--- config.mk ---
export PLATFORM = ihp-sg13g2
export DESIGN_NAME = decode_stage_rf
export DESIGN_NICKNAME = d
export VERILOG_FILES = /design/src/rtl/decode_stage_rf.sv
export SDC_FILE = /design/constraint.sdc
export NUM_CORES = 1
export LEC_CHECK = 0
export ABC_AREA = 0
export BUFFER_PORTS_ARGS = -buffer_cell sg13g2_buf_4
export CAP_MARGIN = 0
export CORE_UTILIZATION = 47
export CTS_CLUSTER_DIAMETER = 40
export CTS_CLUSTER_SIZE = 7
export DETAILED_ROUTE_END_ITERATION = 10
export HOLD_SLACK_MARGIN = 0.12
export PLACE_DENSITY = 0.69
export SLEW_MARGIN = 5
export SYNTH_ARGS = -nofsm -noshare
export SYNTH_HDL_FRONTEND = slang
export SYNTH_SLANG_ARGS = --single-unit
--- constraint.sdc ---
create_clock -name clk -period 2.1 [get_ports clk]
set_input_delay 0.42 -clock clk [delete_from_list [all_inputs] [get_ports clk]]
set_output_delay 0.42 -clock clk [all_outputs]
set_load 0.01 [all_outputs]
--- src/rtl/decode_stage_rf.sv ---
// Decode stage: 16-bit ISA decode, 8-entry register file with writeback bypass,
// RAW scoreboard and a single registered valid/ready output slot.
module decode_stage_rf #(
    parameter int         DATA_W = 16,
    parameter int         PC_W   = 16,
    parameter int         NUM_WB = 2,
    parameter logic [3:0] BR_OP  = 4'hC,
    parameter logic [3:0] ST_OP  = 4'hD
) (
    input  logic                     clk,
    input  logic                     reset,
    input  logic                     flush,
    input  logic                     in_valid,
    output logic                     in_ready,
    input  logic [15:0]              in_instr,
    input  logic [PC_W-1:0]          in_pc,
    input  logic [NUM_WB-1:0]        wb_en,
    input  logic [3*NUM_WB-1:0]      wb_addr,
    input  logic [DATA_W*NUM_WB-1:0] wb_data,
    output logic                     out_valid,
    input  logic                     out_ready,
    output logic [3:0]               out_opcode,
    output logic                     out_imm_flag,
    output logic [2:0]               out_rd,
    output logic                     out_rd_we,
    output logic [DATA_W-1:0]        out_op1,
    output logic [DATA_W-1:0]        out_op2,
    output logic                     out_is_branch,
    output logic [PC_W-1:0]          out_branch_target,
    output logic [PC_W-1:0]          out_pc
);

    typedef struct packed {
        logic [3:0]        opcode;
        logic              imm_flag;
        logic [2:0]        rd;
        logic              rd_we;
        logic [DATA_W-1:0] op1;
        logic [DATA_W-1:0] op2;
        logic              is_branch;
        logic [PC_W-1:0]   branch_target;
        logic [PC_W-1:0]   pc;
    } dec_t;

    logic [DATA_W-1:0] rf [8];
    logic [7:0]        wb_hit;
    logic [DATA_W-1:0] wb_val [8];
    logic [7:0]        pend;
    logic [7:0]        set_mask;
    dec_t              q, d;

    // Collapse the writeback ports into a per-register view; later ports override.
    always_comb begin
        wb_hit = '0;
        for (int r = 0; r < 8; r++) wb_val[r] = '0;
        for (int p = 0; p < NUM_WB; p++) begin
            if (wb_en[p]) begin
                wb_hit[wb_addr[3*p +: 3]] = 1'b1;
                wb_val[wb_addr[3*p +: 3]] = wb_data[DATA_W*p +: DATA_W];
            end
        end
    end

    always_ff @(posedge clk) begin
        for (int r = 1; r < 8; r++)
            if (wb_hit[r]) rf[r] <= wb_val[r];
    end

    logic [3:0]        opc;
    logic              imm_f;
    logic [2:0]        rd, rs1, rs2;
    logic [4:0]        imm5;
    logic [DATA_W-1:0] rs1_val, rs2_val, imm_d;
    logic              use1, use2, busy1, busy2, hazard, cap, out_fire;

    always_comb begin
        opc     = in_instr[15:12];
        imm_f   = in_instr[11];
        rd      = in_instr[10:8];
        rs1     = in_instr[7:5];
        rs2     = in_instr[4:2];
        imm5    = in_instr[4:0];
        imm_d   = {{(DATA_W-5){imm5[4]}}, imm5};
        rs1_val = (rs1 == 3'd0) ? '0 : wb_hit[rs1] ? wb_val[rs1] : rf[rs1];
        rs2_val = (rs2 == 3'd0) ? '0 : wb_hit[rs2] ? wb_val[rs2] : rf[rs2];
        use1    = (opc != 4'd0);
        use2    = (opc != 4'd0) && !imm_f;
        // The held instruction's rd counts as in flight even while it is leaving.
        busy1   = (pend[rs1] && !wb_hit[rs1]) || (out_valid && q.rd_we && q.rd == rs1);
        busy2   = (pend[rs2] && !wb_hit[rs2]) || (out_valid && q.rd_we && q.rd == rs2);
        hazard  = (use1 && busy1) || (use2 && busy2);
        in_ready = !reset && !flush && !hazard && (!out_valid || out_ready);
        cap      = in_valid && in_ready;
        out_fire = out_valid && out_ready;

        d.opcode        = opc;
        d.imm_flag      = imm_f;
        d.rd            = rd;
        d.rd_we         = (opc != 4'd0) && (opc != BR_OP) && (opc != ST_OP) && (rd != 3'd0);
        d.op1           = rs1_val;
        d.op2           = imm_f ? imm_d : rs2_val;
        d.is_branch     = (opc == BR_OP);
        d.branch_target = in_pc + {{(PC_W-5){imm5[4]}}, imm5};
        d.pc            = in_pc;

        set_mask = '0;
        if (out_fire && q.rd_we) set_mask[q.rd] = 1'b1;
    end

    always_ff @(posedge clk or posedge reset) begin
        if (reset) pend <= '0;
        else       pend <= ((pend & ~wb_hit) | set_mask) & 8'hFE;
    end

    always_ff @(posedge clk or posedge reset) begin
        if (reset) begin
            out_valid <= 1'b0;
            q         <= '0;
        end else if (flush) begin
            out_valid <= 1'b0;
        end else if (cap) begin
            out_valid <= 1'b1;
            q         <= d;
        end else if (out_ready) begin
            out_valid <= 1'b0;
        end
    end

    assign out_opcode        = q.opcode;
    assign out_imm_flag      = q.imm_flag;
    assign out_rd            = q.rd;
    assign out_rd_we         = q.rd_we;
    assign out_op1           = q.op1;
    assign out_op2           = q.op2;
    assign out_is_branch     = q.is_branch;
    assign out_branch_target = q.branch_target;
    assign out_pc            = q.pc;

endmodule

==> results.cfg, run 1 <==
[timing]
rsz0062_at_grt = no
fanout_violations = 1
whs_ns = 0.212
post_route_minimum_period_ns = 2.01
fmax_ghz = 0.498
hold_viol_final = 0
tightest_slew_ns = 0.425
setup_violations = 0
slew_violations = 0
min_period_over_period_pct = 95.6
setup_tns_ns = 0
timing.slew.headroom_pct = 83.1
final.setup_skew_ns = 0.00631

[yosys]
synth_area_per_cell_um2 = 16.7
post-synth-top-count-cell = dfrbpq_1
count_of_yosys_warnings_during_synthesis = 2
syn_area_mm2 = 0.0249
synth_common_cells = dfrbpq_1, nand2_1, mux2_1
cell_types_with_the_largest_area_share_after_synthesis = dfrbpq_1, mux2_1, mux4_1
yosysTopAreaCellShare_pct = 38.2
ys_dominant_reg_cell = dfrbpq_1
yosys.area.top_type = dfrbpq_1
syn-instance-count = 1494
synth.ff_latch_count = 194
synth_cell_type_count = 37
synth_seq_area_share_pct = 38.2

[placed_design]
hpwlAfterDp_mm = 51.8
gp_routability_congestion = 0.516
port-buffer-count = 152

[clock_tree]
cts_inserted_buffers = 49
clkTransAtPathRegs_ns = 0.03
h-tree-depth = 5
tritoncts = built
clock-sinks = 194
cts-root-buf = buf_8
clkLatencyLatePin_ns = 0.38
holdBufCountCts = 0
clk_path_buf_depth = 3

[setup_path]
path_buf_inv = 5
timing.critical_path.to_type = output port
critical_path_peak_fanout = 7
critical_path_arrival_ns = 1.59
cp_cell_sequence = buf_4 -> nor2b_1 -> buf_8 -> a22oi_1 -> buf_4 -> nor2b_1 -> or4_1 -> a21oi_2 -> buf_1 -> nor2_1 -> buf_4
setup.worst_path.start = wb_en[0]
critPathTopFamily = buffers and inverters
crit_top_cell = buf_4
timing.critical_path.slowest_stage_cell = or4_1
crit_required_ns = 1.68
timing_worst_setup_path_type = in -> out
crit_path_max_incr_delay_ns = 0.29
worst_setup_path_start_kind = input port
crit-reg2reg-launch = pend[1]

[finish]
insertedDiodeCount = 0
layout.nets = 2031
n_fill_cell = 2741
register_area_mm2 = 0.00950
multiInputGateArea_mm2 = 0.0131
synthToLayoutAreaGrowth_pct = 22.3
final_layout_size_suffix_gt1_share_pct = 15.0

[run_status]
violations = fanout limit
run_status = finished, violations left

[power]
total_power_divided_by_cell_area_mw_per_mm2 = 408
power_uw = 12400
max-vdd-ir-drop_v = 0.00713
cellLeakagePower_uw = 1.56

[floorplan]
placementRows = 60
top_level_ports = 153
tap_cells = 0
floorplan.core_area_mm2 = 0.0520
die_h_um = 265
die_width_um = 265
design.die.area_mm2 = 0.0703
start_util_pct = 47.8

[global_route]
first_global_vias = 13400
pin_count_of_the_biggest_net_entering_global_routing = 17
globalRoute.totalOverflow = 0
grt.total_usage_pct = 11.8
antenna_found_initial = 0
grt_pass1_wl_mm = 95.8

[drt]
via_per_inst = 6.78
antenna_violating_nets_post_route = 0
post_drt_wl_per_cell_um = 32.8
drt_wl_total_mm = 64.2
metal4RoutedLength_mm = 4.98
amount_of_wire_on_metal3_after_detailed_routing_mm = 30.2
drt_first_pass_iters = 5
drcViolationCount = 0
routed-via-count = 13200
drt_first_iter_violations = 972
wl_metal2_mm = 28.7

[min_path]
timing.hold.worst.start = in_instr[9]
timing.hold.worst.class = in -> reg

[run]
cap_violations = 0
[cell usage in the layout (no fill, tap or decap), types with 2 or more instances in the layout]
| master | n |
|---|---|
| buf_1 | 269 |
| dfrbpq_1 | 194 |
| nand2_1 | 169 |
| buf_4 | 169 |
| mux2_1 | 146 |
| a22oi_1 | 123 |
| o21ai_1 | 121 |
| tiehi | 112 |
| nand3_1 | 76 |
| inv_1 | 75 |
| a21o_1 | 66 |
| a221oi_1 | 58 |
| mux4_1 | 56 |
| buf_8 | 49 |
| buf_2 | 40 |
| nor2_1 | 39 |
| and2_1 | 25 |
| xnor2_1 | 22 |
| a21oi_1 | 22 |
| and3_1 | 19 |
| nor2b_1 | 17 |
| buf_16 | 16 |
| nand4_1 | 12 |
| a21oi_2 | 11 |
| nor3_1 | 11 |
| or2_1 | 6 |
| xor2_1 | 6 |
| nand2b_1 | 5 |
| nor2b_2 | 4 |
| nor4_1 | 4 |
| or3_1 | 3 |
| or4_1 | 2 |
| nand3b_1 | 2 |
[worst reg2reg max path, stage delays in order, from the launching register on]
cell and delay (ns):
dfrbpq_1 0.19, mux2_1 0.12, a22oi_1 0.11, nor2_1 0.08, a22oi_1 0.18, buf_1 0.12
nand4_1 0.14, nor2_2 0.13, buf_4 0.16, buf_1 0.15, nand3_1 0.11, o21ai_1 0.06
[worst paths after layout]
kind	endpoint	slack [ns]	depth (start not counted)
max	in_ready	0.09	11
min	out_rd[1]	0.21	3
max reg2reg	out_op1[11]	0.41	11
min reg2reg	pend[3]	0.30	2
max in group asynchronous	out_op1[10]	1.22	4
min in group asynchronous	out_pc[10]	0.38	2
[final cells by class]
type,instances,area share (%)
Clock buffer,49,4.94
Sequential cell,194,31.2
Tie cell,112,2.67
Clock inverter,2,0.0358
Timing Repair Buffer,494,16.9
Inverter,73,1.31
Multi-Input combinational cell,1030,42.9
[per-stage QoR]
| stage | worst slack, ns | instance area [um2] | std cells | util [%] |
|---|---|---|---|---|
| 6_report | 0.0925 | 30400 | 1954 | 58.5 |
| 5_1_grt | 0.00664 | 30400 | 1954 | 58.5 |
| 4_1_cts | 0.0328 | 30400 | 1953 | 58.5 |
| 3_5_place_dp | -0.0395 | 28900 | 1902 | 55.6 |
| 3_3_place_gp | -0.0247 | 28900 | 1902 | 55.6 |
| 2_1_floorplan | 0.0508 | 25700 | 1605 | - |
[where the power goes]
group	switching [uW]	internal (uW)
combinational	1130	1340
sequential	389	6080
clock	1210	2270
[routing by layer]
metal   global-route usage [%]  vias up  share of wire, %
Metal1                       -     6439                 -
Metal4                   0.828       24               7.8
Metal5                       0        -              0.33
Metal2                    27.0     6109                45
Metal3                    20.0      670                47
[state kept, by name, summed over array words and instances, names as in the netlist]
| signal | count |
|---|---|
| out_imm_flag | 1 |
| out_op2 | 16 |
| out_op1 | 16 |
| out_opcode | 4 |
| rf | 112 |
| out_pc | 16 |
| out_is_branch | 1 |
| out_branch_target | 16 |
| out_valid | 1 |
| out_rd | 3 |
| out_rd_we | 1 |
| pend | 7 |
[cell families after synthesis]
family / count (synthesis) / synth area share (%)
xor gates and xnor gates: 28 / 1.63
AOI/OAI and AO/OA: 401 / 17.9
and+or+nand+nor: 399 / 13.7
muxes: 202 / 19.2
other: 1 / 0.0292
DFF: 194 / 38.2
buffers and inverters: 269 / 9.34
[what timing repair did]
action                                  CTS  global route
resized for setup                         0             3
setup buffers                             0             2
endpoints found under the setup margin    0             1
No activity file was read; power rests on OpenSTA's default activity.
==> run 2, diff against run 1 <==
Settings changed: SETUP_SLACK_MARGIN set to 0.3.
==> run 2 against run 1 <==
  * The flow still finishes with violations (fanout limit)
  * Register-to-register slack about the same
  * Global-route usage about the same
  * Routed wire length up 1.8%
  * Combinational power up 5%
==> results.cfg, run 2 (synthesized netlist as in run 1, its figures left out) <==
[run_status]
run_status = finished, violations left
violations = fanout limit

[timing]
fmax_ghz = 0.536
slew_violations = 0
fanout_violations = 1
setup_violations = 0
timing.slew.headroom_pct = 84.8
min_period_over_period_pct = 88.9
tightest_slew_ns = 0.380
post_route_minimum_period_ns = 1.87
hold_viol_final = 0
final.setup_skew_ns = 0.0109
whs_ns = 0.207
rsz0062_at_grt = yes

[finish]
n_fill_cell = 2699
most_used_cells_in_the_layout_excluding_fill_and_tap_cells = buf_1, dfrbpq_1, nand2_1
layout.nets = 2068
largest_reg_flops = 112
layout_commonest_cell = buf_1
largest_register = rf
insertedDiodeCount = 0
stdcell_count = 1991
final_layout_size_suffix_gt1_share_pct = 17.2
synthToLayoutAreaGrowth_pct = 26.9

[drt]
routed-via-count = 13500
drt_first_pass_iters = 5
drt_wl_total_mm = 65.3
via_per_inst = 6.76
antenna_violating_nets_post_route = 0
post_drt_wl_per_cell_um = 32.8
drcViolationCount = 0
drt_first_iter_violations = 1058

[setup_path]
worst-r2r-cell-count = 13
regToRegSetupSlack_ns = 0.40
timing.critical_path.to_type = output port
crit_required_ns = 1.68
timing_worst_setup_path_type = in -> out
crit-reg2reg-launch = pend[1]
critical_path_peak_fanout = 6
critical_path_arrival_ns = 1.45
rr_endpoint = out_op1[14]
worst_setup_path_start_kind = input port

[clock_tree]
clock-sinks = 194
holdBufCountCts = 0
cts_inserted_buffers = 49
clkLatencyLatePin_ns = 0.38
clkTransAtPathRegs_ns = 0.03
tritoncts = built
h-tree-depth = 5
clk_path_buf_depth = 3
cts-root-buf = buf_8

[power]
total_power_divided_by_cell_area_mw_per_mm2 = 397
max-vdd-ir-drop_v = 0.0186
cellLeakagePower_uw = 1.51

[min_path]
hold_path_depth = 3
hold_path_end = out_rd[1]
timing.hold.worst.class = in -> reg
timing.hold.worst.start = in_instr[9]

[global_route]
antenna_found_initial = 0
pin_count_of_the_biggest_net_entering_global_routing = 17
groute.layer.metal2.usage_pct = 27.1
global_routing_usage_on_metal4_pct = 1.01
globalRoute.totalOverflow = 0
groute.layer.metal3.usage_pct = 19.7
grt_pass1_wl_mm = 96.1
grt.total_usage_pct = 11.8
gr-max-usage-layer = Metal2
first_global_vias = 13400

[floorplan]
floorplan.core_area_mm2 = 0.0520
die_h_um = 265
placementRows = 60
start_util_pct = 47.8
tap_cells = 0
design.die.area_mm2 = 0.0703
die_width_um = 265
top_level_ports = 153

[placed_design]
placed_cells_incl_taps = 1908
gp_routability_congestion = 0.530
hpwlAfterDp_mm = 52.1
port-buffer-count = 152

[run]
cap_violations = 0
==> run 2: changes by cell type in the layout (fill, tap and decap cells not counted), moves of 5 or more <==
cell	change
nor2_1	-6
nor2b_2	+5
buf_2	+11
nor2b_1	-5
buf_4	-11
buf_8	+22
nor2_2	+6
buf_16	+14
==> run 2: worst max-delay path by stage <==
stage                     startpoint            to  slack (ns)  cells after the start
final                       wb_en[0]      in_ready        0.23                     11
after global routing      wb_addr[2]   out_op1[14]        0.15                     14
after CTS                   wb_en[0]      in_ready        0.25                      9
after detailed placement  wb_addr[1]   out_op1[10]       -0.07                     12
after global placement    wb_addr[2]    out_op2[8]      -0.003                     12
after floorplan           wb_addr[5]  out_imm_flag        0.16                     13
==> run 2: worst max-delay path, cell delays in order <==
cell     delay (ns)
buf_16         0.06
nor2b_2        0.09
buf_8          0.08
a22oi_1        0.10
buf_2          0.13
nor2b_1        0.04
or4_1          0.22
buf_8          0.09
a21oi_2        0.09
nor2_2         0.06
buf_8          0.08
==> run 2: timing repair <==
action / CTS / global route
setup endpoints to repair: 1 / 70
gates resized for setup: 20 / 65
endpoints found under the hold margin: 0 / 0
setup buffers: 14 / 18
pin swaps: 11 / 10
==> run 2: metal layers <==
metal / up-vias / share of wire [%] / wire length (um)
Metal1: 6499 / - / -
Metal5: - / 0.12 / 77
Metal2: 6305 / 46 / 30200
Metal4: 11 / 7.7 / 5020
Metal3: 651 / 46 / 30100
==> run 2: area by class of cell <==
| class | count | area (um2) | share of cell area (%) |
|---|---|---|---|
| clock buffers | 49 | 1500 | 4.76 |
| clock inverters | 2 | 10.9 | 0.0345 |
| inverters | 73 | 399 | 1.26 |
| multi-input cells | 1030 | 13100 | 41.5 |
| flip-flops and latches | 194 | 9500 | 30.1 |
| tie cells | 112 | 813 | 2.57 |
| repair buffers | 531 | 6250 | 19.8 |
==> run 2: report_power, final <==
group / switching (uW) / internal [uW]
clock network: 1210 / 2270
logic: 1150 / 1440
registers: 394 / 6080
==> run 2: metrics by stage <==
stage / worst slack, ns / TNS (ns) / cell area, um2 / total power (uW) / utilization [%]
final: 0.233 / 0 / 31600 / 12500 / 60.7
after floorplan: 0.158 / 0 / 25700 / 7830 / -
after detailed placement: -0.0684 / -0.788 / 29000 / 8960 / 55.7
after global placement: -0.00330 / -0.00824 / 29000 / 8890 / 55.7
after CTS: 0.255 / 0 / 30800 / 12400 / 59.1
after global routing: 0.147 / 0 / 31600 / 13000 / 60.7
==> run 3, diff against run 2 <==
Settings changed: CORE_ASPECT_RATIO set to 0.6.
==> run 3 against run 2 <==
  * Largest cell class unchanged
  * Die area rose by 0.75%
  * Largest power group unchanged
  * Setup slack got worse by 0.20 ns
  * Critical path depth rose by 4
  * Maximum frequency fell by 9.8%
  * Sequential share of layout area fell by 0.63 points
  * Critical endpoint is now out_op1[14]
  * The flow still finishes with violations (fanout limit)
==> results.cfg, run 3 (synthesized netlist as in run 1, its figures left out) <==
[floorplan]
design.die.area_mm2 = 0.0708
floorplan.core_area_mm2 = 0.0516
tap_cells = 0
die_width_um = 332
die_h_um = 213
top_level_ports = 153
start_util_pct = 48.3
placementRows = 46

[drt]
via_per_inst = 6.90
drt_wl_total_mm = 72.2
antenna_violating_nets_post_route = 0
routed-via-count = 13700
drt_first_pass_iters = 5
post_drt_wl_per_cell_um = 36.3
drcViolationCount = 0
drt_first_iter_violations = 1052

[power]
cellLeakagePower_uw = 1.48
max-vdd-ir-drop_v = 0.00611
p_clk_share_pct = 34.2
switching_power_uw = 3030
power_switching_share_pct = 21.7
power_frac_comb_pct = 19.2
total_power_divided_by_cell_area_mw_per_mm2 = 432
power_frac_seq_pct = 46.6
intPower_uw = 10900

[setup_path]
rr_endpoint = out_op1[14]
timing.critical_path.to_type = register
crit-reg2reg-launch = pend[1]
critical_path_arrival_ns = 2.23
crit_required_ns = 2.27
worst-r2r-cell-count = 14
worst_setup_path_start_kind = input port
timing_worst_setup_path_type = in -> reg
setup.worst_path.start = wb_addr[4]
critical_path_peak_fanout = 8
regToRegSetupSlack_ns = 0.39

[timing]
fmax_ghz = 0.483
hold_viol_final = 0
post_route_minimum_period_ns = 2.07
rsz0062_at_grt = yes
min_period_over_period_pct = 98.5
timing.slew.headroom_pct = 84.9
whs_ns = 0.295
setup_violations = 0
final.setup_skew_ns = 0.0214
fanout_violations = 1
slew_violations = 0
tightest_slew_ns = 0.378

[finish]
synthToLayoutAreaGrowth_pct = 29.6
insertedDiodeCount = 0
layout.nets = 2063
most_used_cells_in_the_layout_excluding_fill_and_tap_cells = buf_1, dfrbpq_1, buf_4
layout_commonest_cell = buf_1
multiInputGateArea_mm2 = 0.0131
n_fill_cell = 2560
largest_register = rf
final_layout_size_suffix_gt1_share_pct = 17.8
stdcell_count = 1986
register_area_mm2 = 0.00950
largest_reg_flops = 112

[run_status]
run_status = finished, violations left
violations = fanout limit

[global_route]
grt.total_usage_pct = 13.1
first_global_vias = 14100
grt_pass1_wl_mm = 106
globalRoute.totalOverflow = 0
antenna_found_initial = 0
pin_count_of_the_biggest_net_entering_global_routing = 17

[clock_tree]
clkLatencyLatePin_ns = 0.31
cts_inserted_buffers = 49
clkTransAtPathRegs_ns = 0.02
h-tree-depth = 5
clock-sinks = 194
cts-root-buf = buf_16
tritoncts = built
clk_path_buf_depth = 3

[min_path]
timing.hold.worst.class = reg -> reg
hold_path_depth = 2
timing.hold.worst.start = out_op1[11]
hold_path_end = out_op1[11]

[placed_design]
placed_cells_incl_taps = 1914
port-buffer-count = 152
gp_routability_congestion = 0.572
hpwlAfterDp_mm = 57.1

[run]
cap_violations = 0
[run 3: power by group through the flow]
| stage | Combinational, uW | Clock, uW | Sequential, uW |
|---|---|---|---|
| after global routing | 2860 | 4940 | 6570 |
| after global placement | 2510 | 0 | 6490 |
| after detailed placement | 2550 | 0 | 6510 |
| final | 2670 | 4770 | 6500 |
| after floorplan | 1390 | 0 | 6440 |
| after CTS | 2590 | 4790 | 6490 |
[run 3: area by class of cell]
type	instances	share of cell area, %
clock buffer	49	6.89
sequential	194	29.5
multi-input combinational	1030	40.6
inverter	73	1.24
clock inverter	2	0.0337
timing repair buffer	526	19.2
tie	112	2.52
[run 3: critical path: stages]
cell and delay, ns:
buf_4 0.09, nor2b_2 0.17, a22oi_1 0.15, mux4_1 0.28, a22oi_1 0.13, buf_1 0.09, buf_1 0.07, buf_1 0.08
nand4_1 0.15, nor2_2 0.10, buf_8 0.13, buf_16 0.10, buf_16 0.07, nand3_1 0.12, o21ai_1 0.09
[run 3: metal layers]
metal	up-vias	track usage [%]	wire length (um)
Metal5	-	0.600	1430
Metal2	6424	26.2	30000
Metal4	102	0.165	3200
Metal1	6500	-	-
Metal3	677	25.1	37500
[run 3: repair_timing]
action                                  in CTS  in global routing
resized for setup                           21                 35
gates cloned                                 0                  0
endpoints found under the setup margin      11                 76
hold buffers                                 0                  0
pin swaps                                    6                  6
setup buffers                               13                  8
[run 3: per-stage QoR]
step | area (um2) | util [%] | TNS (ns) | setup WS (ns) | total power [uW]
finish | 32300 | 62.6 | 0 | 0.0315 | 13900
global placement | 29300 | 56.8 | 0 | 0.0113 | 9000
floorplan | 25700 | - | 0 | 0.158 | 7830
CTS | 31800 | 61.7 | 0 | 0.179 | 13900
detailed placement | 29300 | 56.8 | -0.593 | -0.0805 | 9060
global route | 32300 | 62.6 | 0 | 0.0524 | 14400
[run 3: worst max-delay path by stage]
stage	end	slack, ns	cells past startpoint
floorplan	out_imm_flag	0.16	13
global route	out_op1[14]	0.05	15
global placement	out_op2[0]	0.01	12
detailed placement	out_op1[14]	-0.08	13
CTS	in_ready	0.18	9
finish	out_op1[14]	0.03	15
